$ cat config.mk
export PLATFORM = asap7
export DESIGN_NAME = int_div_unit
export DESIGN_NICKNAME = d
export VERILOG_FILES = /design/src/rtl/int_div_unit_pkg.sv /design/src/rtl/int_div_core.sv /design/src/rtl/int_div_unit.sv
export SDC_FILE = /design/constraint.sdc
export NUM_CORES = 1
export LEC_CHECK = 0
export ABC_AREA = 1
export BUFFER_PORTS_ARGS = -buffer_cell BUFx4_ASAP7_75t_R
export CORE_AREA = 1 1 21.9 22.1
export CORNER = BC
export CTS_CLUSTER_SIZE = 20
export DETAILED_ROUTE_END_ITERATION = 7
export DIE_AREA = 0 0 22.9 23.1
export GPL_ROUTABILITY_DRIVEN = 0
export GPL_TIMING_DRIVEN = 0
export PLACE_DENSITY = 0.71
export REMOVE_ABC_BUFFERS = 1
export SLEW_MARGIN = 30
export SYNTH_ARGS = -nofsm -noshare
export SYNTH_HDL_FRONTEND = slang
export SYNTH_SLANG_ARGS = --single-unit
$ cat constraint.sdc
# times in ps, capacitances in fF
create_clock -name clock -period 393 [get_ports clock]
set_input_delay 39.3 -clock clock [delete_from_list [all_inputs] [get_ports clock]]
set_output_delay 39.3 -clock clock [all_outputs]
set_load 5 [all_outputs]
$ cat src/rtl/int_div_unit_pkg.sv
// Shared types for the iterative integer divider: token formats, opcode layout and FSM states.
`default_nettype none

package int_div_unit_pkg;

  localparam int DATA_W     = 32;
  localparam int WIDTH_COND = 3;

  typedef logic [2**WIDTH_COND-1:0] cond_t;

  typedef struct packed {
    logic cond_f;
    logic cond_b;
    logic rem;
    logic sgn;
  } opcode_ds_t;

  typedef enum logic [1:0] {
    IDLE = 2'd0,
    CALC = 2'd1,
    FIX  = 2'd2,
    DONE = 2'd3
  } div_state_t;

  typedef struct packed {
    logic              v;
    logic              a;
    logic              c;
    logic              r;
    logic [DATA_W-1:0] d;
  } FTk_t;

  typedef struct packed {
    logic n;
    logic t;
    logic v;
    logic c;
  } BTk_t;

  // Two's-complement negate when requested; zero maps to itself.
  function automatic logic [DATA_W-1:0] cond_negate(input logic [DATA_W-1:0] x, input logic neg);
    return neg ? (~x + 1'b1) : x;
  endfunction

endpackage

`default_nettype wire

$ cat src/rtl/int_div_core.sv
// Radix-2 restoring shift/subtract datapath: one quotient bit per step on unsigned magnitudes.
`default_nettype none

module int_div_core #(
  parameter int W = 32
) (
  input  logic         clk_i,
  input  logic         rst_ni,
  input  logic         load_i,
  input  logic         step_i,
  input  logic [W-1:0] a_i,
  input  logic [W-1:0] b_i,
  output logic [W-1:0] q_o,
  output logic [W-1:0] r_o
);

  logic [W-1:0] q_q, q_d;
  logic [W-1:0] r_q, r_d;
  logic [W-1:0] b_q, b_d;
  logic [W:0]   trial;

  // Shifted partial remainder is below 2*|B|, so W+1 bits hold the signed difference.
  assign trial = {r_q, q_q[W-1]} - {1'b0, b_q};

  always_comb begin
    q_d = q_q;
    r_d = r_q;
    b_d = b_q;
    if (load_i) begin
      q_d = a_i;
      r_d = '0;
      b_d = b_i;
    end else if (step_i) begin
      if (!trial[W]) begin
        r_d = trial[W-1:0];
        q_d = {q_q[W-2:0], 1'b1};
      end else begin
        r_d = {r_q[W-2:0], q_q[W-1]};
        q_d = {q_q[W-2:0], 1'b0};
      end
    end
  end

  always_ff @(posedge clk_i or negedge rst_ni) begin
    if (!rst_ni) begin
      q_q <= '0;
      r_q <= '0;
      b_q <= '0;
    end else begin
      q_q <= q_d;
      r_q <= r_d;
      b_q <= b_d;
    end
  end

  assign q_o = q_q;
  assign r_o = r_q;

endmodule

`default_nettype wire

$ cat src/rtl/int_div_unit.sv
// Iterative signed/unsigned integer divider on the forward/backward token interface.
`default_nettype none

module int_div_unit
  import int_div_unit_pkg::*;
#(
  parameter int WIDTH_DATA = DATA_W,
  parameter int WIDTH_CNT  = $clog2(WIDTH_DATA) + 1
) (
  input  logic       clock,
  input  logic       reset,
  input  logic       I_En,
  input  logic [3:0] I_Opcode,
  input  cond_t      I_Cond,
  input  FTk_t       I_OperandA,
  input  FTk_t       I_OperandB,
  output FTk_t       O_Result,
  input  BTk_t       I_BTk,
  output BTk_t       O_BTk
);

  div_state_t             state_q, state_d;
  logic [WIDTH_CNT-1:0]   cnt_q, cnt_d;
  opcode_ds_t             op_q, op_d;
  logic                   qneg_q, qneg_d, rneg_q, rneg_d, dz_q, dz_d;
  logic                   c_q, c_d, r_q, r_d;
  logic [WIDTH_DATA-1:0]  res_q, res_d;

  logic                   accept, sa, sb, cond;
  logic [WIDTH_DATA-1:0]  a_mag, b_mag, core_q, core_r, quot, rem;
  logic [WIDTH_COND-1:0]  lut_addr;
  logic                   unused_w;

  assign unused_w = ^{I_OperandA.a, I_OperandB.a, I_OperandB.c, I_OperandB.r};

  assign accept = (state_q == IDLE) & I_En & I_OperandA.v & I_OperandB.v;
  assign sa     = I_Opcode[0] & I_OperandA.d[WIDTH_DATA-1];
  assign sb     = I_Opcode[0] & I_OperandB.d[WIDTH_DATA-1];
  assign a_mag  = cond_negate(I_OperandA.d, sa);
  assign b_mag  = cond_negate(I_OperandB.d, sb);

  int_div_core #(.W(WIDTH_DATA)) u_core (
    .clk_i  (clock),
    .rst_ni (reset),
    .load_i (accept),
    .step_i (state_q == CALC),
    .a_i    (a_mag),
    .b_i    (b_mag),
    .q_o    (core_q),
    .r_o    (core_r)
  );

  // On divide-by-zero the core never stepped, so core_q still holds |A|.
  assign quot = dz_q ? '1 : cond_negate(core_q, qneg_q);
  assign rem  = cond_negate(dz_q ? core_q : core_r, rneg_q);

  assign lut_addr = {res_q[WIDTH_DATA-1], dz_q, (res_q == '0)};
  assign cond     = I_Cond[lut_addr];

  always_ff @(posedge clock or negedge reset) begin
    if (!reset) begin
      state_q <= IDLE;
      cnt_q   <= '0;
      op_q    <= '0;
      qneg_q  <= 1'b0;
      rneg_q  <= 1'b0;
      dz_q    <= 1'b0;
      c_q     <= 1'b0;
      r_q     <= 1'b0;
      res_q   <= '0;
    end else begin
      state_q <= state_d;
      cnt_q   <= cnt_d;
      op_q    <= op_d;
      qneg_q  <= qneg_d;
      rneg_q  <= rneg_d;
      dz_q    <= dz_d;
      c_q     <= c_d;
      r_q     <= r_d;
      res_q   <= res_d;
    end
  end

  always_comb begin
    state_d = state_q;
    cnt_d   = cnt_q;
    op_d    = op_q;
    qneg_d  = qneg_q;
    rneg_d  = rneg_q;
    dz_d    = dz_q;
    c_d     = c_q;
    r_d     = r_q;
    res_d   = res_q;
    case (state_q)
      IDLE: begin
        if (accept) begin
          op_d    = opcode_ds_t'(I_Opcode);
          qneg_d  = sa ^ sb;
          rneg_d  = sa;
          dz_d    = (I_OperandB.d == '0);
          c_d     = I_OperandA.c;
          r_d     = I_OperandA.r;
          cnt_d   = WIDTH_CNT'(WIDTH_DATA);
          state_d = (I_OperandB.d == '0) ? FIX : CALC;
        end
      end
      CALC: begin
        cnt_d = cnt_q - 1'b1;
        if (cnt_q == WIDTH_CNT'(1)) state_d = FIX;
      end
      FIX: begin
        res_d   = op_q.rem ? rem : quot;
        state_d = DONE;
      end
      DONE: begin
        if (!I_BTk.n) state_d = IDLE;
      end
      default: state_d = IDLE;
    endcase
    if (!I_En) begin
      state_d = IDLE;
      cnt_d   = '0;
    end
  end

  always_comb begin
    O_Result = '0;
    if (state_q == DONE) begin
      O_Result.v = 1'b1;
      O_Result.d = res_q;
      O_Result.a = qneg_q;
      O_Result.r = r_q;
      O_Result.c = op_q.cond_f ? cond : c_q;
    end
    // Reset is sampled here so the stall request drops while reset is held.
    O_BTk.n = reset & (I_BTk.n | (state_q != IDLE));
    O_BTk.t = I_BTk.t;
    O_BTk.v = op_q.cond_b ? c_q : I_BTk.v;
    O_BTk.c = op_q.cond_b ? cond : I_BTk.c;
  end

endmodule

`default_nettype wire

$ cat asap7_excerpts/config.mk
# From asap7/config.mk (excerpt)
# The design's config.mk overrides what is set with ?=.
export DONT_USE_CELLS          = *x1p*_ASAP7* *xp*_ASAP7*
export DONT_USE_CELLS          += SDF* ICG*
export IO_PLACER_H             ?= M4
export IO_PLACER_V             ?= M5
export PLACE_DENSITY ?= 0.60
export MIN_ROUTING_LAYER       ?= M2
export MIN_CLK_ROUTING_LAYER   ?= M4
export MAX_ROUTING_LAYER       ?= M7
$ cat asap7_excerpts/tech.lef
# From asap7/lef/asap7_tech_1x_201209.lef (excerpt)
LAYER M2
  TYPE ROUTING ;
  DIRECTION HORIZONTAL ;
  WIDTH 0.018 ;
  PITCH 0.045 0.036 ;
END M2
LAYER M3
  TYPE ROUTING ;
  DIRECTION VERTICAL ;
  PITCH 0.036 ;
  WIDTH 0.018 ;
END M3
LAYER M4
  TYPE ROUTING ;
  DIRECTION HORIZONTAL ;
  PITCH 0.048 ;
  WIDTH 0.024 ;
END M4
LAYER M5
  TYPE ROUTING ;
  DIRECTION VERTICAL ;
  PITCH 0.048 ;
  WIDTH 0.024 ;
END M5
LAYER M6
  TYPE ROUTING ;
  DIRECTION HORIZONTAL ;
  PITCH 0.064 ;
  WIDTH 0.032 ;
END M6
LAYER M7
  TYPE ROUTING ;
  DIRECTION VERTICAL ;
  PITCH 0.064 ;
  WIDTH 0.032 ;
  TYPE ROUTING ;
  DIRECTION VERTICAL ;
END M7
# From asap7/lef/asap7sc7p5t_28_R_1x_220121a.lef (excerpt)
SITE asap7sc7p5t
  CLASS CORE ;
  SIZE 0.054 BY 0.270 ;
END asap7sc7p5t
$ cat asap7_excerpts/setRC.tcl
# From asap7/setRC.tcl (excerpt)
# kohm/um and fF/um, for estimates until the routed wires are extracted.
set_layer_rc -layer M2 -resistance 4.62311E-02 -capacitance 1.84542E-01
set_layer_rc -layer M3 -resistance 3.63251E-02 -capacitance 1.53955E-01
set_layer_rc -layer M4 -resistance 2.03083E-02 -capacitance 1.89434E-01
set_layer_rc -layer M5 -resistance 1.93005E-02 -capacitance 1.71593E-01
set_layer_rc -layer M6 -resistance 1.18619E-02 -capacitance 1.76146E-01
set_layer_rc -layer M7 -resistance 1.25311E-02 -capacitance 1.47030E-01
set_wire_rc -signal -resistance 3.23151E-02 -capacitance 1.73323E-01
set_wire_rc -clock -resistance 5.13971E-02 -capacitance 1.44549E-01
$ cat asap7_excerpts/cells.lib
/* Parts of the Liberty data used for synthesis and timing (excerpt, values as in the source).
   Cells: for some kinds of gate, the type with the most instances after synthesis (run 1). It also
   covers part of the worst setup path after layout (run 1). Some of that path's arcs have their
   delay table, in full. Further tables are examples, with their first few index points only. Units
   and nominal conditions, the same in each file, are given once. Everything else is left out. */
/* asap7/lib/NLDM/asap7sc7p5t_AO_RVT_FF_nldm_211120.lib.gz */
library (asap7sc7p5t_AO_RVT_FF_nldm_211120) {
  delay_model : table_lookup;
  capacitive_load_unit (1,ff);
  leakage_power_unit : "1pW";
  time_unit : "1ps";
  voltage_unit : "1V";
  nom_temperature : 0;
  nom_voltage : 0.77;
  operating_conditions (PVT_0P77V_0C) {
    process : 1;
    temperature : 0;
    voltage : 0.77;
  }
  power_lut_template (power_template_7x7_x1) {
    variable_1 : input_transition_time;
    variable_2 : total_output_net_capacitance;
  }
  cell (AO21x1_ASAP7_75t_R) {
    area : 0.08748;
    leakage_power () {
      value : 82.0151;
    }
    pin (Y) {
      direction : output;
      function : "(A1 * A2) + (B)";
      max_capacitance : 46.08;
      internal_power () {
        related_pin : "B";
        when : "(!A1 * !A2)";
        rise_power (power_template_7x7_x1) {
          index_1 ("5, 10");
          index_2 ("0.72, 1.44");
          values ( \
            "0.124563, 0.130423", \
            "0.118582, 0.123404" \
          );
        }
      }
    }
    pin (A1) {
      direction : input;
      capacitance : 0.620008;
    }
    pin (A2) {
      direction : input;
      capacitance : 0.634173;
    }
    pin (B) {
      direction : input;
      capacitance : 0.634463;
    }
  }
}
/* asap7/lib/NLDM/asap7sc7p5t_INVBUF_RVT_FF_nldm_220122.lib.gz */
library (asap7sc7p5t_INVBUF_RVT_FF_nldm_211120) {
  lu_table_template (delay_template_7x7_x1) {
    variable_1 : input_net_transition;
    variable_2 : total_output_net_capacitance;
  }
  cell (BUFx10_ASAP7_75t_R) {
    area : 0.20412;
    pin (Y) {
      direction : output;
      function : "A";
      max_capacitance : 368.64;
      timing () {
        related_pin : "A";
        timing_sense : positive_unate;
        timing_type : combinational;
        cell_rise (delay_template_7x7_x1) {
          index_1 ("5, 10, 20, 40, 80, 160, 320");
          index_2 ("5.76, 11.52, 23.04, 46.08, 92.16, 184.32, 368.64");
          values ( \
            "15.0766, 17.3154, 21.1233, 27.9869, 41.1405, 67.1681, 119.118", \
            "16.5986, 18.8348, 22.6443, 29.5095, 42.6653, 68.6697, 120.62", \
            "19.6364, 21.8499, 25.6677, 32.5066, 45.6621, 71.6952, 123.647", \
            "24.2778, 26.5616, 30.3877, 37.3048, 50.4768, 76.506, 128.46", \
            "30.3099, 32.7346, 36.6755, 43.607, 56.7783, 82.8402, 134.752", \
            "37.9007, 40.5225, 44.6961, 51.7722, 64.8935, 90.8798, 142.86", \
            "46.974, 49.9639, 54.5844, 61.9487, 75.1215, 100.936, 152.702" \
          );
        }
      }
    }
    pin (A) {
      direction : input;
      capacitance : 1.3354;
    }
  }
  cell (INVx1_ASAP7_75t_R) {
    area : 0.04374;
    leakage_power () {
      value : 32.6162;
    }
    pin (Y) {
      direction : output;
      function : "!A";
      max_capacitance : 46.08;
    }
    pin (A) {
      direction : input;
      capacitance : 0.683716;
    }
  }
}
/* asap7/lib/NLDM/asap7sc7p5t_SIMPLE_RVT_FF_nldm_211120.lib.gz */
library (asap7sc7p5t_SIMPLE_RVT_FF_nldm_250407) {
  lu_table_template (delay_template_7x7) {
    variable_1 : input_net_transition;
    variable_2 : total_output_net_capacitance;
  }
  power_lut_template (power_template_7x7) {
    variable_1 : input_transition_time;
    variable_2 : total_output_net_capacitance;
  }
  cell (NAND2x1_ASAP7_75t_R) {
    area : 0.08748;
    cell_leakage_power : 73.0228;
    leakage_power () {
      value : 73.0228;
    }
    pin (Y) {
      direction : output;
      function : "(!A) + (!B)";
      max_capacitance : 46.08;
      timing () {
        related_pin : "B";
        timing_sense : negative_unate;
        timing_type : combinational;
        cell_rise (delay_template_7x7) {
          index_1 ("5, 10, 20, 40, 80, 160, 320");
          index_2 ("0.72, 1.44, 2.88, 5.76, 11.52, 23.04, 46.08");
          values ( \
            "6.22961, 8.31209, 12.2772, 19.9626, 35.14, 65.3641, 125.764", \
            "7.80387, 9.91639, 13.8902, 21.6295, 36.8554, 67.1283, 127.512", \
            "10.0462, 12.84, 17.2648, 25.0184, 40.2995, 70.6058, 131.058", \
            "13.3297, 16.99, 22.7989, 31.8865, 47.2529, 77.6117, 138.115", \
            "18.2496, 23.0692, 30.6842, 42.7136, 61.0688, 91.7357, 152.261", \
            "25.8527, 32.0535, 42.1948, 58.0262, 82.2779, 119.461, 180.477", \
            "38.1517, 46.3585, 59.5284, 80.5217, 112.785, 161.697, 236.168" \
          );
        }
      }
    }
    pin (A) {
      direction : input;
      capacitance : 1.07898;
    }
    pin (B) {
      direction : input;
      capacitance : 1.08055;
    }
  }
  cell (NOR2x1_ASAP7_75t_R) {
    area : 0.08748;
    cell_leakage_power : 45.8729;
    leakage_power () {
      value : 45.8729;
    }
    pin (Y) {
      direction : output;
      function : "(!A * !B)";
      max_capacitance : 46.08;
      internal_power () {
        related_pin : "B";
        rise_power (power_template_7x7) {
          index_1 ("5, 10");
          index_2 ("0.72, 1.44");
          values ( \
            "0.582777, 0.596245", \
            "0.567803, 0.578972" \
          );
        }
      }
    }
    pin (A) {
      direction : input;
      capacitance : 1.08944;
    }
    pin (B) {
      direction : input;
      capacitance : 1.10419;
    }
  }
}
/* asap7/lib/NLDM/asap7sc7p5t_SEQ_RVT_FF_nldm_220123.lib */
library (asap7sc7p5t_SEQ_RVT_FF_nldm_220123) {
  lu_table_template (delay_template_7x7) {
    variable_1 : input_net_transition;
    variable_2 : total_output_net_capacitance;
  }
  cell (DFFASRHQNx1_ASAP7_75t_R) {
    area : 0.37908;
    pin (QN) {
      direction : output;
      function : "IQN";
      max_capacitance : 46.08;
      timing () {
        related_pin : "CLK";
        timing_sense : non_unate;
        timing_type : rising_edge;
        cell_rise (delay_template_7x7) {
          index_1 ("5, 10, 20, 40, 80, 160, 320");
          index_2 ("0.72, 1.44, 2.88, 5.76, 11.52, 23.04, 46.08");
          values ( \
            "36.9439, 40.4758, 46.3054, 55.9834, 72.4464, 103.23, 163.707", \
            "38.459, 42.001, 47.8334, 57.5094, 74.0094, 104.727, 165.441", \
            "41.1668, 44.7092, 50.5411, 60.2201, 76.7139, 107.432, 168.159", \
            "45.1073, 48.6359, 54.4694, 64.1477, 80.6348, 111.372, 172.001", \
            "50.24, 53.786, 59.6159, 69.2883, 85.7843, 116.456, 177.253", \
            "56.9003, 60.432, 66.263, 75.9417, 92.3965, 123.158, 183.723", \
            "64.9872, 68.507, 74.3301, 83.9773, 100.474, 131.281, 191.669" \
          );
        }
      }
    }
    pin (CLK) {
      direction : input;
      capacitance : 0.503152;
    }
    pin (D) {
      direction : input;
      capacitance : 0.623429;
    }
    pin (RESETN) {
      direction : input;
      capacitance : 0.802909;
    }
    pin (SETN) {
      direction : input;
      capacitance : 1.16446;
    }
    ff (IQN,IQNN) {
      clear : "!SETN";
      clocked_on : "CLK";
      next_state : "!D";
      preset : "!RESETN";
    }
  }
}
Yosys cells after proc, flatten, opt, wreduce, memory -nomap -nowiden
Cells that the tools add are included.
{"block": "totals", "regBits": 144, "in_bits": 91, "out_inout_bits": 40, "wordCells": 77}
{"block": "classes", "add_sub_neg": 6, "magnitude_cmp": 1, "n_eq_ne": 8, "n_mux": 28, "bitwise": 12, "reduce_logical": 8}
{"operator": "two-way mux 32 bit", "count": 12}
{"operator": "adder 32 x 1 -> 32 bit (second input constant)", "count": 4}
{"operator": "NOT 32 bit", "count": 4}
{"operator": "zero test 32 bit", "count": 2}
{"operator": "two-way mux 36 bit", "count": 1}
{"operator": "subtractor 33 x 32 -> 33 bit", "count": 1}
{"operator": "two-way mux 6 bit", "count": 2}
{"operator": "case mux 6 bit (2 select lines)", "count": 1}
{"operator": "two-way mux 2 bit", "count": 5}
{"operator": "inequality test 3 bit (second input constant)", "count": 3}
{"operator": "case mux 2 bit (4 select lines)", "count": 1}
{"operator": "AND 1 bit", "count": 6}
{"operator": "equality test 6 x 1 -> 1 bit (second input constant)", "count": 1}
{"operator": "subtractor 6 x 1 -> 6 bit (second input constant)", "count": 1}
{"operator": "two-way mux 1 bit", "count": 5}
{"operator": "equality test 2 bit (second input constant)", "count": 2}
{"operator": "less-than comparator 3 x 4 -> 1 bit (second input constant)", "count": 1}
{"operator": "AND reduction 2 bit", "count": 2}
{"operator": "nonzero test 2 bit", "count": 2}
{"operator": "binary-select mux 1 bit (select 3 bit)", "count": 1}
{"operator": "inequality test 3 x 1 -> 1 bit (second input constant)", "count": 1}
{"operator": "AND reduction 3 bit", "count": 1}
{"operator": "equality test 2 x 1 -> 1 bit (second input constant)", "count": 1}
{"operator": "zero test 2 bit", "count": 1}
{"operator": "2 further kinds", "count": 2}

Longest topological paths before layout
Gate-level depths: netlist (run 1).
{"block": "depth", "ltp_word": 7, "depth_mapped": 16, "mapped_depth_nobuf": 15}

Cells and area by module
A second synthesis (run 1) with hierarchy kept.
{"block": "hier_totals", "cells_unflattened": 2062, "hier_area_um2": 241.561}
{"mod": "int_div_core", "instances": 1, "cells_each": 960, "area_each_um2": 122.603, "seq_area_each_um2": 36.392}
{"mod": "int_div_unit", "instances": 1, "cells_each": 1102, "area_each_um2": 118.958, "seq_area_each_um2": 18.196}

Worst setup path after synthesis (run 1)
OpenSTA, ideal clock, no wires.
{"block": "synth_path", "path_kind": "register to register", "start": "register u_core.q_q[31], in the netlist u_core.q_o[31]", "end": "register u_core.r_q[11], in the netlist u_core.r_o[11]", "setup_ps": 16.2, "arrival_time_ps": 268.2, "slack_ps": 108.6, "path_stages_with_launch": 15, "n_path_buf": 1, "period_less_slack_ps": 284.4, "cell_sequence": "DFFASRHQNx1 NAND2x1 INVx1 FAx1 INVx1 NOR2x1 OAI21x1 OR2x2 AOI21x1 OAI21x1 AO21x1 NAND2x2 BUFx4f NOR2x1 OAI22x1"}
{"block": "synth_via", "elab_chain_cells": 4}
{"element": "start: declaration", "line": "int_div_core.sv:17", "source": "logic [W-1:0] q_q, q_d;"}
{"element": "start signal: assignment", "line": "int_div_core.sv:50", "source": "q_q <= q_d;"}
{"element": "subtractor 33 x 32 -> 33 bit", "line": "int_div_core.sv:23", "source": "assign trial = {r_q, q_q[W-1]} - {1'b0, b_q};"}
{"element": "two-way mux 32 bit", "line": "int_div_core.sv:34", "source": "if (!trial[W]) begin"}
{"element": "two-way mux 32 bit", "line": "int_div_core.sv:33", "source": "end else if (step_i) begin"}
{"element": "two-way mux 32 bit", "line": "int_div_core.sv:29", "source": "if (load_i) begin"}
{"element": "end signal: assignment", "line": "int_div_core.sv:51", "source": "r_q <= r_d;"}
{"element": "end: declaration", "line": "int_div_core.sv:18", "source": "logic [W-1:0] r_q, r_d;"}
Every way passes these cells. The select of a mux whose other input is x is not followed.
A chain may end at the register's enable or synchronous reset.

Worst setup path after layout (run 1)
{"block": "layout_path", "start": "register dz_q", "end": "register res_q[21]"}
{"block": "layout_via", "elab_chain_cells": 5, "elab_cells_between_ends": 6, "cone_classes": "add/sub (1); mux (4); bitwise (1)"}
{"element": "start: declaration", "line": "int_div_unit.sv:25", "source": "logic qneg_q, qneg_d, rneg_q, rneg_d, dz_q, dz_d;"}
{"element": "start signal: assignment", "line": "int_div_unit.sv:77", "source": "dz_q <= dz_d;"}
{"element": "two-way mux 32 bit", "line": "int_div_unit.sv:55", "source": "assign rem = cond_negate(dz_q ? core_q : core_r, rneg_q);"}
{"element": "NOT 32 bit", "line": "int_div_unit_pkg.sv:42", "source": "return neg ? (~x + 1'b1) : x;"}
{"element": "adder 32 x 1 -> 32 bit", "line": "int_div_unit_pkg.sv:42"}
{"element": "two-way mux 32 bit", "line": "int_div_unit_pkg.sv:42"}
{"element": "two-way mux 32 bit (*)", "line": "int_div_unit.sv:112", "source": "res_d = op_q.rem ? rem : quot;"}
{"element": "end signal: assignment", "line": "int_div_unit.sv:80", "source": "res_q <= res_d;"}
{"element": "end: declaration", "line": "int_div_unit.sv:27", "source": "logic [WIDTH_DATA-1:0] res_q, res_d;"}
Every way passes the cells marked *; elsewhere a longest branch is shown, timed or not.

Use of the excerpt's cells after synthesis (run 1)
{"cell": "INVx1", "count": 237, "area_um2": 10.366}
{"cell": "AO21x1", "count": 221, "area_um2": 19.333}
{"cell": "NOR2x1", "count": 211, "area_um2": 18.458}
{"cell": "NAND2x1", "count": 168, "area_um2": 14.697}
{"cell": "DFFASRHQNx1", "count": 144, "area_um2": 54.588}
{"cell": "types not in the excerpt (41)", "count": 852, "area_um2": 97.803}
{"cell": "all cells", "count": 1833, "area_um2": 215.245}

Cell delays on the worst setup path of the routed design (run 1)
Loads are pin plus wire capacitance. Wire resistance can move a delay away from a plain table lookup.
{"block": "layout_path_start", "path_kind": "register to register", "launch_clk_at_ps": 63.7}
{"cell": "DFFASRHQNx1", "arc": "CLK->QN", "edges": "rise->rise", "wire_delay_in_ps": 0.0, "input_slew_ps": 11.3, "load_fF": 11.32, "cell_delay_ps": 73.2, "out_arrival_ps": 136.9}
{"cell": "BUFx6f", "arc": "A->Y", "edges": "rise->rise", "wire_delay_in_ps": 0.6, "input_slew_ps": 78.1, "load_fF": 13.49, "cell_delay_ps": 28.1, "out_arrival_ps": 165.6}
{"cell": "BUFx10", "arc": "A->Y", "edges": "rise->rise", "wire_delay_in_ps": 2.7, "input_slew_ps": 21.0, "load_fF": 14.99, "cell_delay_ps": 22.1, "out_arrival_ps": 190.4}
{"cell": "INVx5", "arc": "A->Y", "edges": "rise->fall", "wire_delay_in_ps": 3.7, "input_slew_ps": 19.4, "load_fF": 28.57, "cell_delay_ps": 14.6, "out_arrival_ps": 208.8}
{"cell": "NAND2x1", "arc": "B->Y", "edges": "fall->rise", "wire_delay_in_ps": 8.9, "input_slew_ps": 45.5, "load_fF": 1.12, "cell_delay_ps": 16.1, "out_arrival_ps": 233.8}
{"cell": "NAND2x1", "arc": "B->Y", "edges": "rise->fall", "wire_delay_in_ps": 0.1, "input_slew_ps": 17.9, "load_fF": 4.50, "cell_delay_ps": 16.5, "out_arrival_ps": 250.4}
{"cell": "NAND2x1", "arc": "A->Y", "edges": "fall->rise", "wire_delay_in_ps": 0.4, "input_slew_ps": 25.3, "load_fF": 1.84, "cell_delay_ps": 17.1, "out_arrival_ps": 267.9}
{"cell": "NOR2x1", "arc": "B->Y", "edges": "rise->fall", "wire_delay_in_ps": 0.2, "input_slew_ps": 19.6, "load_fF": 5.78, "cell_delay_ps": 22.1, "out_arrival_ps": 290.1}
{"cell": "NAND3x2", "arc": "A->Y", "edges": "fall->rise", "wire_delay_in_ps": 0.7, "input_slew_ps": 35.6, "load_fF": 3.93, "cell_delay_ps": 19.5, "out_arrival_ps": 310.3}
{"cell": "NOR2x2", "arc": "B->Y", "edges": "rise->fall", "wire_delay_in_ps": 0.3, "input_slew_ps": 22.3, "load_fF": 6.69, "cell_delay_ps": 16.7, "out_arrival_ps": 327.3}
{"cell": "NAND2x2", "arc": "B->Y", "edges": "fall->rise", "wire_delay_in_ps": 1.7, "input_slew_ps": 25.3, "load_fF": 3.99, "cell_delay_ps": 15.6, "out_arrival_ps": 344.7}
{"cell": "OAI21x1", "arc": "A2->Y", "edges": "rise->fall", "wire_delay_in_ps": 0.8, "input_slew_ps": 19.6, "load_fF": 6.54, "cell_delay_ps": 20.3, "out_arrival_ps": 365.8}
{"cell": "NAND2x1", "arc": "B->Y", "edges": "fall->rise", "wire_delay_in_ps": 1.4, "input_slew_ps": 60.8, "load_fF": 1.83, "cell_delay_ps": 21.9, "out_arrival_ps": 389.1}
{"cell": "OAI21x1", "arc": "A2->Y", "edges": "rise->fall", "wire_delay_in_ps": 0.1, "input_slew_ps": 25.4, "load_fF": 0.71, "cell_delay_ps": 8.8, "out_arrival_ps": 398.0}
{"cell": "AO21x1", "arc": "B->Y", "edges": "fall->fall", "wire_delay_in_ps": 0.1, "input_slew_ps": 27.1, "load_fF": 1.38, "cell_delay_ps": 21.3, "out_arrival_ps": 419.4}
{"cell": "AOI21x1", "arc": "A1->Y", "edges": "fall->rise", "wire_delay_in_ps": 0.1, "input_slew_ps": 10.8, "load_fF": 0.75, "cell_delay_ps": 8.2, "out_arrival_ps": 427.8}
{"block": "layout_path_end", "arrival_time_ps": 427.8, "t_required_ps": 442.5, "slack_ps": 14.7}

==> reports/qor.yml, run 1 <==
floorplan:
  die_y_um: 23.1
  start_util_pct: 49.7
  coreArea_um2: 433
  ioPinCount: 131
  fp.dieArea_um2: 529
  placementRows: 77
  die_x_um: 22.9
power:
  intPower_w: 0.00332
  combinationalPowerShare_pct: 71.6
  p_leak_nw: 140
  p_sw_share_pct: 48.9
  peakVddDrop_mv: 11.0
  p_per_area_mw_per_mm2: 26700
  seq_power_share_pct: 19.6
  p_sw_w: 0.00317
  pwr-share-clk_pct: 8.8
hold_path:
  worstHoldPathCells: 3
  min_from: "I_OperandA[29]"
  hp-class: "in -> reg"
  worstHoldEndpoint: "u_core.q_o[29]"
place:
  io_buffers: 124
  dp_slack_ps: -8.97
  dpl.hpwl_mm: 4.07
  placed_area_um2: 235
setup_path:
  max_stage_delay_ps: 73
  critPathKind: "reg -> reg"
  critical_path.cell_chain: "BUFx6f, BUFx10, INVx5, NAND2x1, NAND2x1, NAND2x1, NOR2x1, NAND3x2, NOR2x2, NAND2x2, OAI21x1, NAND2x1, OAI21x1, AO21x1, AOI21x1"
  cpMaxStageDelayCell: "DFFASRHQNx1"
  timing.critical_path.mode_cell: "NAND2x1"
  reg2reg_depth: 15
  r2r_start: "dz_q"
  startpoint_type: "flop"
  end_kind: "flop"
  cp.required_ps: 442
  rr_endpoint: "res_q[21]"
  reg2reg_slack_ps: 15
  cp_max_fo: 23
  worstPathArrival_ps: 428
layout:
  finish.utilization_pct: 56.0
  postLayoutCellArea_um2: 243
  insertedDiodeCount: 0
  fin_nets: 2170
  drive_above_1_share_pct: 25.5
  area_growth_pct: 12.7
  fill_cells: 2396
synthesis:
  ys_seq_area_share_pct: 25.4
  synth_ff_type: "DFFASRHQNx1"
  yosys_warnings: 1
  ys_async_sr_fraction_pct: 100
  syn_area_um2: 215
  syn_area_per_cell_um2: 0.117
  synth_cell_types: 46
  ys_ff_latch: 144
  syn-instance-count: 1833
global_route:
  grt_pass1_wl_mm: 7.95
  overflow: 0
  grt_max_degree: 54
  gr-usage-all-layers_pct: 11.8
  grt_pass1_vias: 15200
timing:
  max_slew.worst_pin.slew_ps: 210
  timing.fmax_mhz: 2640
  setup_ws_ps: 14.7
  final-hold-violation-count: 0
  period_share_pct: 96.3
  relSlewSlack_pct: 34.5
  skew_ps: 5.19
  fin_hold_ws_ps: 2.94
  rsz0062_at_grt: "no"
  min_period_ps: 378
  finalSetupViolCount: 0
  slew_viol_final: 0
cts:
  cts_tree: "done"
  clkLatencyLatePin_ps: 66
  htreeDepth: 4
  clock_sinks: 144
  clk_pin_slew_ps: 16
  ctsRootBufferMaster: "BUFx4"
  cts_buffers: 17
  cts_buffer_depth: 2
detailed_routing:
  num_vias: 16600
  vias_per_cell: 7.39
  wire_per_inst_um: 2.28
  drt_iter0_drc: 307
  postRouteAntennaNets: 0
  drcViolationCount: 0
  drt_wl_total_mm: 5.13
  dr.pass1.iters: 5
run_status:
  outcome: "completed"
flow_run:
  maxCapViolCount: 0
[power by group through the flow]
stage,Sequential (W),Clock (W),Combinational (W)
after floorplan,0.00123,0,0.00410
after global placement,0.00130,0,0.00460
after detailed placement,0.00128,0,0.00461
after CTS,0.00127,0.000578,0.00462
after global routing,0.00129,0.000596,0.00483
final,0.00127,0.000571,0.00464
[layout by cell type (no fill, tap or decap), drive strengths merged, types with 15 or more instances in the layout]
| cell type | instances |
|---|---|
| INV | 251 |
| AO21 | 223 |
| NOR2 | 214 |
| BUF | 188 |
| NAND2 | 181 |
| DFFASRHQN | 144 |
| TIEHI | 144 |
| OAI21 | 137 |
| AND2 | 126 |
| AOI21 | 113 |
| XOR2 | 72 |
| AND3 | 66 |
| OA21 | 49 |
| XNOR2 | 48 |
| AND4 | 24 |
| NAND3 | 21 |
| AO32 | 20 |
| AOI22 | 15 |
[worst max-delay path by stage]
stage                     startpoint             to  slack, ps
after floorplan           state_q[1]  u_core.r_o[1]       -283
after global placement    state_q[1]  u_core.r_o[1]       -468
after detailed placement  state_q[1]   O_Result[33]         -9
after CTS                 state_q[1]   O_Result[33]          4
after global routing            dz_q      res_q[21]        0.3
final                           dz_q      res_q[21]         15
[layer usage]
| metal | track usage [%] | wire [um] | vias to the layer above |
|---|---|---|---|
| M2 | 27.6 | 1890 | 9094 |
| M5 | 2.68 | 128 | 2 |
| M4 | 2.76 | 555 | 107 |
| M1 | - | - | 6342 |
| M6 | 0.0116 | 0 | 0 |
| M7 | 0 | 0 | - |
| M3 | 24.2 | 2550 | 1037 |
[cells by family (layout without fill, tap and decap cells)]
kind of cell               after synthesis  after routing  synth area share [%]
buffers and inverters                  325            439                  8.26
other                                    1            144                0.0203
xor gates and xnor gates               120            120                  8.99
AOI/OAI and AO/OA                      575            575                  28.3
DFF                                    144            144                  25.4
and+or+nand+nor                        664            665                  28.8
adders and majority gates                4              4                 0.278
[stage by stage]
step,setup TNS (ps),power (W),cells
detailed placement,-15.3,0.00589,2188
finish,0,0.00649,2245
global route,0,0.00672,2245
global placement,-34878,0.00590,2173
floorplan,-18829,0.00533,1895
CTS,0,0.00647,2242
[sequential cells by signal (all words and copies together), names as in the netlist]
name	flops
u_core.r_o	32
dz_q	1
cnt_q	6
u_core.q_o	32
state_q	2
c_q	1
res_q	32
rneg_q	1
r_q	1
op_q	3
u_core.b_q	32
qneg_q	1
[critical path, delay by kind of cell (launching register included)]
family / cells / cell delay, ps
AND/OR/NAND/NOR: 8 / 146
flip-flops: 1 / 73
buffers and inverters: 3 / 65
AO/OA/AOI/OAI: 4 / 59
[area by class of cell]
| type | count | area [um^2] | area share [%] |
|---|---|---|---|
| sequential | 144 | 54.6 | 22.5 |
| clock buffer | 25 | 4.74 | 1.95 |
| tap | 154 | 4.49 | 1.85 |
| multi-input combinational | 1364 | 143 | 59.1 |
| tie | 144 | 6.30 | 2.60 |
| clock inverter | 7 | 0.539 | 0.222 |
| inverter | 244 | 10.9 | 4.49 |
| timing repair buffer | 163 | 17.7 | 7.31 |
[cells in the mapped netlist (9+ instances only)]
library cell | count | area share, %
NOR2x1 | 211 | 8.6
NAND2x1 | 168 | 6.8
AOI22x1 | 15 | 1.0
AO32x1 | 20 | 1.1
OA21x2 | 49 | 2.3
AND3x1 | 65 | 2.6
XNOR2x2 | 43 | 3.2
XOR2x2 | 70 | 5.2
NOR3x1 | 11 | 0.82
INVx1 | 237 | 4.8
NAND3x1 | 20 | 1.5
BUFx2 | 62 | 2.1
OAI21x1 | 137 | 7.4
AND4x1 | 23 | 1.1
OAI22x1 | 9 | 0.61
AOI21x1 | 113 | 6.1
AND2x2 | 124 | 5.0
AO21x1 | 221 | 9.0
DFFASRHQNx1 | 144 | 25
NAND2x2 | 13 | 0.88
OR4x1 | 9 | 0.43
OR2x2 | 12 | 0.49
[what timing repair did]
action                                  4_1_cts  5_1_grt
pin swaps                                     1        1
hold buffers                                 22        1
cloned                                        0        1
endpoints found under the setup margin       25       33
endpoints found under the hold margin        66        1
resized for setup                             4        0
setup buffers                                 0        1
(Power assumes the default switching activity.)
==> run 2, diff against run 1 <==
Settings changed: ABC_AREA 1 to 0, CORE_AREA 1 1 21.9 22.1 to 1 1 20.7 20.9, DIE_AREA 0 0 22.9 23.1 to 0 0 21.7 21.9, HOLD_SLACK_MARGIN set to 15.0.
==> run 2 against run 1 <==
Hold slack better by 14 ps. Sequential power increased by 3%. Utilization up 1.4 points. Clock skew down 1.2 ps. Area after synthesis decreased by 11%. Critical endpoint is now res_q[27]. Non-clock buffer count rose by 66. Total power shrank 28%.
==> reports/qor.yml, run 2 <==
detailed_routing:
  drcViolationCount: 0  # unchanged
  wire_per_inst_um: 2.25  # -1.5%
  dr.pass1.iters: 5  # unchanged
  drt_wl_total_mm: 4.35  # -15%
  num_vias: 14900  # -10%
  vias_per_cell: 7.71  # +4.4%
  drt_iter0_drc: 418  # +36%
  wl_m2_mm: 1.66  # -12%
  m3_length_mm: 2.22  # -13%
  wl_m4_um: 367  # -34%
  postRouteAntennaNets: 0  # unchanged
layout:
  final_common_cell: "AO21x1"
  area_growth_pct: 16.0
  drive_above_1_share_pct: 43.8  # +18 points
  fill_cells: 2098  # -12%
  final_cell_mix: "AO21x1 (201), AND2x2 (145), DFFASRHQNx1 (144), TIEHIx1 (144), XNOR2x2 (137)"
  insertedDiodeCount: 0  # unchanged
  final_cells: 1931  # -14%
  multi_input_area_um2: 126  # -12%
  fin_nets: 1865  # -14%
  postLayoutCellArea_um2: 222  # -8.4%
  regArea_um2: 54.6  # unchanged
synthesis:
  synth-adder-area-share_pct: 0.996  # +0.72 points
  syn-instance-count: 1482  # -19%
  ys_ff_latch: 144  # unchanged
  synth_cell_types: 36  # -22%
  yosys_warnings: 1  # unchanged
  yosysTopAreaCellShare_pct: 28.5  # +3.1 points
  synth_area_leaders: "DFFASRHQNx1 (28%), XNOR2x2 (11%), AO21x1 (9.2%), AND2x2 (6.6%), OA21x2 (5.1%)"
  synthXorXnorAreaFrac_pct: 15.6  # +6.7 points
  ys_seq_area_share_pct: 28.5  # +3.1 points
  syn_area_per_cell_um2: 0.129  # +10%
  syn_area_um2: 192  # -11%
  synth_comb_area_leader: "compound AO/OA/AOI/OAI gates"
  synth-simple-area-share_pct: 21.5  # -7.3 points
  ys_async_sr_fraction_pct: 100  # unchanged
  yosys-top-cells-count: "AO21x1 (201), AND2x2 (145), DFFASRHQNx1 (144)"
  synth_ff_type: "DFFASRHQNx1"
  yosys.area.top_type: "DFFASRHQNx1"
  yosysMostFrequentCell: "AO21x1"
  synth_compound_area_share_pct: 27.3  # -0.93 points
cts:
  clkLatencyLatePin_ps: 64  # -2 ps
  ctsRootBufferMaster: "BUFx4"
  htreeDepth: 4  # unchanged
  clk_pin_slew_ps: 14  # -2 ps
  cts_buffers: 17  # unchanged
  cts_tree: "done"
  clock_sinks: 144  # unchanged
  cts_buffer_depth: 2  # unchanged
place:
  dpl.hpwl_mm: 3.23  # -21%
  dp.cells: 1801  # -18%
  io_buffers: 124  # unchanged
  placed_area_um2: 210  # -11%
  dp_slack_ps: -62.2  # -53.3 ps
timing:
  rsz0062_at_grt: "no"
  fin_hold_ws_ps: 16.9  # +14.0 ps
  relSlewSlack_pct: 38.6  # +4.1 points
  period_share_pct: 97.4  # +1.2 points
  final-hold-violation-count: 0  # unchanged
  min_period_ps: 383  # +4.60 ps
  slew_viol_final: 0  # unchanged
  finalSetupViolCount: 0  # unchanged
  skew_ps: 4.03  # -1.16 ps
  max_slew.worst_pin.slew_ps: 197  # -13.1 ps
  setup_ws_ps: 10.1  # -4.60 ps
  timing.fmax_mhz: 2610  # -1.2%
floorplan:
  placementRows: 73  # -5.2%
  fp.dieArea_um2: 475  # -10%
  ioPinCount: 131  # unchanged
  coreArea_um2: 387  # -11%
  die_x_um: 21.7  # -5.2%
  start_util_pct: 49.5  # -0.19 points
  die_y_um: 21.9  # -5.2%
setup_path:
  cpMaxStageDelayCell: "DFFASRHQNx1"
  critPathKind: "reg -> reg"
  crit_buf_inv: 2  # -1
  startpoint_type: "flop"
  critical_path.cell_chain: "BUFx6f, INVx3, AO32x1, AND5x1, AND4x1, AO21x1, OA21x2, OA21x2, XNOR2x2, OA211x2, AOI21x1"
  max_stage_delay_ps: 64  # -9 ps
  cpLargestDelayFamily: "compound AO/OA/AOI/OAI gates"
  end_kind: "flop"
  cp.required_ps: 441  # -2 ps
  worstPathArrival_ps: 431  # +3 ps
  timing.critical_path.mode_cell: "OA21x2"
  cp_max_fo: 40  # +74%
power:
  p_sw_share_pct: 39.3  # -9.6 points
  pwr-share-clk_pct: 12.1  # +3.3 points
  p_leak_nw: 138  # -1.9%
  peakVddDrop_mv: 6.00  # -46%
  combinationalPowerShare_pct: 59.6  # -12 points
  intPower_w: 0.00282  # -15%
  p_sw_w: 0.00183  # -42%
  p_per_area_mw_per_mm2: 20900  # -22%
  seq_power_share_pct: 28.3  # +8.7 points
flow_run:
  maxCapViolCount: 0  # unchanged
global_route:
  grt_pass1_wl_mm: 6.92  # -13%
  grt_pass1_vias: 13800  # -9.5%
  overflow: 0  # unchanged
  grt_max_degree: 54  # unchanged
  gr-usage-all-layers_pct: 11.1  # -0.69 points
hold_path:
  hp-class: "in -> reg"
run_status:
  outcome: "completed"
-- run 2: cell count changes after synthesis, sizes merged, moves of 34 or more --
cell,before,now
OA211,1,39
AOI21,113,18
OA21,49,95
INV,244,94
OR3,0,34
NOR2,213,56
NAND2,181,73
XNOR2,48,137
OAI21,137,14
-- run 2: what timing repair did --
item,in CTS,in global routing
endpoints found under the hold margin,171,0
endpoints found under the setup margin,87,3
setup buffers,3,0
pin swaps,3,0
hold buffers,94,0
gates resized for setup,2,1
cloned,2,0
-- run 2: routing by layer --
layer	global-route usage (%)	vias up	part of all wire, %
M6	0.0130	0	0
M4	1.87	86	8.4
M5	2.27	2	2.2
M1	-	5632	-
M3	23.6	902	51
M2	26.0	8263	38
M7	0	-	0
-- run 2: per-stage QoR --
| stage | power (W) | TNS [ps] | utilization [%] |
|---|---|---|---|
| after floorplan | 0.00367 | -3355 | - |
| after global placement | 0.00401 | -11239 | 53.5 |
| after detailed placement | 0.00403 | -2561 | 54.1 |
| after CTS | 0.00463 | 0 | 57.4 |
| after global routing | 0.00479 | 0 | 57.4 |
| final | 0.00464 | 0 | 57.4 |
-- run 2: cell families (layout without fill, tap and decap cells) --
kind of cell | count (synthesis) | count (layout)
and+or+nand+nor | 455 | 456
AOI/OAI and AO/OA | 485 | 486
other | 1 | 144
xor gates and xnor gates | 187 | 187
adders and majority gates | 14 | 14
buffers and inverters | 196 | 354
DFF | 144 | 144
-- run 2: cell type report --
| cell class | count | share of cell area (%) |
|---|---|---|
| Inverter | 94 | 1.86 |
| Multi-Input combinational cell | 1143 | 56.7 |
| Sequential cell | 144 | 24.6 |
| Clock inverter | 7 | 0.256 |
| Timing Repair Buffer | 229 | 9.84 |
| Clock buffer | 24 | 2.05 |
| Tap cell | 146 | 1.92 |
| Tie cell | 144 | 2.83 |
-- run 2: power by group through the flow --
stage	registers [W]	clock network [W]	logic (W)
after floorplan	0.00124	0	0.00243
after global placement	0.00132	0	0.00269
after detailed placement	0.00133	0	0.00271
after CTS	0.00131	0.000566	0.00276
after global routing	0.00134	0.000584	0.00287
final	0.00131	0.000562	0.00277
-- run 2: worst paths after layout --
kind / start / to / slack [ps] / cells after the start
max: dz_q / res_q[27] / 10 / 11
min: I_OperandB[28] / u_core.b_q[28] / 17 / 4
max reg2reg: dz_q / res_q[27] / 10 / 11
min reg2reg: res_q[19] / res_q[19] / 44 / 1
max in group asynchronous: reset / u_core.b_q[26] / 264 / 7
min in group asynchronous: reset / r_q / 31 / 5
-- run 2: worst register-to-register path, stage delays in order (launching register included) --
cell,delay (ps)
DFFASRHQNx1,64
BUFx6f,28
INVx3,31
AO32x1,42
AND5x1,37
AND4x1,40
AO21x1,26
OA21x2,22
OA21x2,18
XNOR2x2,25
OA211x2,23
AOI21x1,10
==> run 3, diff against run 2 <==
Settings changed: CTS_BUF_LIST set to BUFx8_ASAP7_75t_R BUFx16f_ASAP7_75t_R.
==> run 3 against run 2 <==
Critical path depth shrank 1. Hold slack worse by 0.82 ps. Count of clock-buffer cells in the layout fell by 5. Largest power group unchanged. Via count decreased by 0.13%. First-iteration DRC count grew 6.5%.
==> reports/qor.yml, run 3 (synthesized netlist as in run 2, its figures left out) <==
timing:
  skew_ps: 5.60  # +1.57 ps
  period_share_pct: 96.2  # -1.2 points
  relSlewSlack_pct: 39.5  # +0.94 points
  min_period_ps: 378  # -4.74 ps
  finalSetupViolCount: 0  # unchanged
  tns_ps: 0  # unchanged
  setup_ws_ps: 14.8  # +4.74 ps
  final-hold-violation-count: 0  # unchanged
  fin_hold_ws_ps: 16.1  # -0.825 ps
  timing.fmax_mhz: 2640  # +1.3%
  rsz0062_at_grt: "no"
  max_slew.worst_pin.slew_ps: 194  # -2.99 ps
  slew_viol_final: 0  # unchanged
hold_path:
  hp-class: "in -> reg"
setup_path:
  cp.required_ps: 437  # -4 ps
  cpMaxStageDelayCell: "AO221x1"
  startpoint_type: "flop"
  end_kind: "flop"
  worstPathArrival_ps: 422  # -9 ps
  cp_max_fo: 24  # -40%
  critical_path.cell_chain: "INVx1, FAx1, MAJx2, OA211x2, OA21x2, AO211x2, NAND2x1, AO221x1, NAND3x1, AO32x1"
  critPathKind: "reg -> reg"
  max_stage_delay_ps: 80  # +16 ps
layout:
  drive_above_1_share_pct: 43.1  # -0.72 points
  insertedDiodeCount: 0  # unchanged
  final_cell_mix: "AO21x1 (201), AND2x2 (145), DFFASRHQNx1 (144), TIEHIx1 (144), XNOR2x2 (137)"
  postLayoutCellArea_um2: 223  # +0.22%
  final_common_cell: "AO21x1"
  fin_nets: 1846  # -1.0%
  area_growth_pct: 16.2
place:
  dp_slack_ps: -62.2  # unchanged
  placed_area_um2: 210  # unchanged
  io_buffers: 124  # unchanged
  dpl.hpwl_mm: 3.23  # unchanged
power:
  finalPower_w: 0.00476  # +2.6%
  p_leak_nw: 140  # +1.5%
  peakVddDrop_mv: 6.77  # +13%
  p_per_area_mw_per_mm2: 21400  # +2.3%
detailed_routing:
  num_vias: 14900  # -0.13%
  postRouteAntennaNets: 0  # unchanged
  drt_wl_total_mm: 4.35  # +0.12%
  vias_per_cell: 7.78  # +0.86%
  wire_per_inst_um: 2.28  # +1.1%
  dr.pass1.iters: 5  # unchanged
  drt_iter0_drc: 445  # +6.5%
  drcViolationCount: 0  # unchanged
cts:
  cts_tree: "done"
  clock_sinks: 144  # unchanged
  htreeDepth: 4  # unchanged
  clkLatencyLatePin_ps: 61  # -3 ps
  clk_pin_slew_ps: 12  # -2 ps
  cts_buffer_depth: 2  # unchanged
  cts_buffers: 17  # unchanged
  ctsRootBufferMaster: "BUFx8"
flow_run:
  maxCapViolCount: 0  # unchanged
floorplan:
  ioPinCount: 131  # unchanged
  start_util_pct: 49.5  # unchanged
  die_x_um: 21.7  # unchanged
  die_y_um: 21.9  # unchanged
  coreArea_um2: 387  # unchanged
  fp.dieArea_um2: 475  # unchanged
  placementRows: 73  # unchanged
global_route:
  grt_max_degree: 54  # unchanged
  overflow: 0  # unchanged
  grt_pass1_wl_mm: 6.92  # about the same
  gr-usage-all-layers_pct: 11.1  # +0.035 points
  grt_pass1_vias: 13600  # -0.86%
run_status:
  outcome: "completed"
run 3: changes by cell type in the layout (fill, tap and decap cells not counted), sizes merged:
cell	previous run	this run
BUF	253	229
INV	101	106
run 3: where the power goes:
group          leakage, nW  internal (W)  switching, W
registers             16.4      0.000868      0.000447
clock network         6.21      0.000423      0.000261
logic                  117       0.00162       0.00115
run 3: cell type report:
cell class,instances,area (um^2)
Fill cell,2092,165
Multi-Input combinational cell,1143,126
Sequential cell,144,54.6
Timing Repair Buffer,210,21.0
Tie cell,144,6.30
Clock buffer,19,5.66
Tap cell,146,4.26
Inverter,94,4.14
Clock inverter,12,0.831
run 3: metal layers:
metal	routed length (um)	vias to the layer above	track usage, %
M7	0	-	0
M2	1660	8270	26.1
M4	385	105	2.04
M5	102	6	2.31
M1	-	5594	-
M6	3	0	0.0130
M3	2200	891	23.4
run 3: through the flow:
stage | std cells | utilization (%)
6_report | 1912 | 57.5
2_1_floorplan | 1523 | -
3_5_place_dp | 1801 | 54.1
3_3_place_gp | 1793 | 53.5
5_1_grt | 1912 | 57.5
4_1_cts | 1906 | 57.3
run 3: path summary, 6_finish.rpt:
check | start | end | slack, ps | cells after the start
worst min-delay path | I_OperandB[0] | u_core.b_q[0] | 16 | 3
worst max register to register | u_core.b_q[1] | u_core.r_o[0] | 15 | 10
worst min register to register | res_q[14] | res_q[14] | 44 | 1
min in group asynchronous | reset | op_q[2] | 18 | 4
max in group asynchronous | reset | u_core.b_q[26] | 313 | 5
worst max-delay path | u_core.b_q[1] | u_core.r_o[0] | 15 | 10
run 3: worst max-delay path, delay by kind of cell, from the launching register on:
family	cells	cell delay, ps
AO/OA/AOI/OAI	5	181
adder cells (fa/ha/maj)	2	55
buffers and inverters	1	17
flip-flops	1	55
AND/OR/NAND/NOR	2	47
run 3: timing repair:
action,4_1_cts,5_1_grt
pin swaps,3,0
setup buffers,4,1
endpoints found under the hold margin,117,3
setup endpoints to repair,86,3
hold buffers,68,3
gates resized for setup,2,1
cloned,2,0
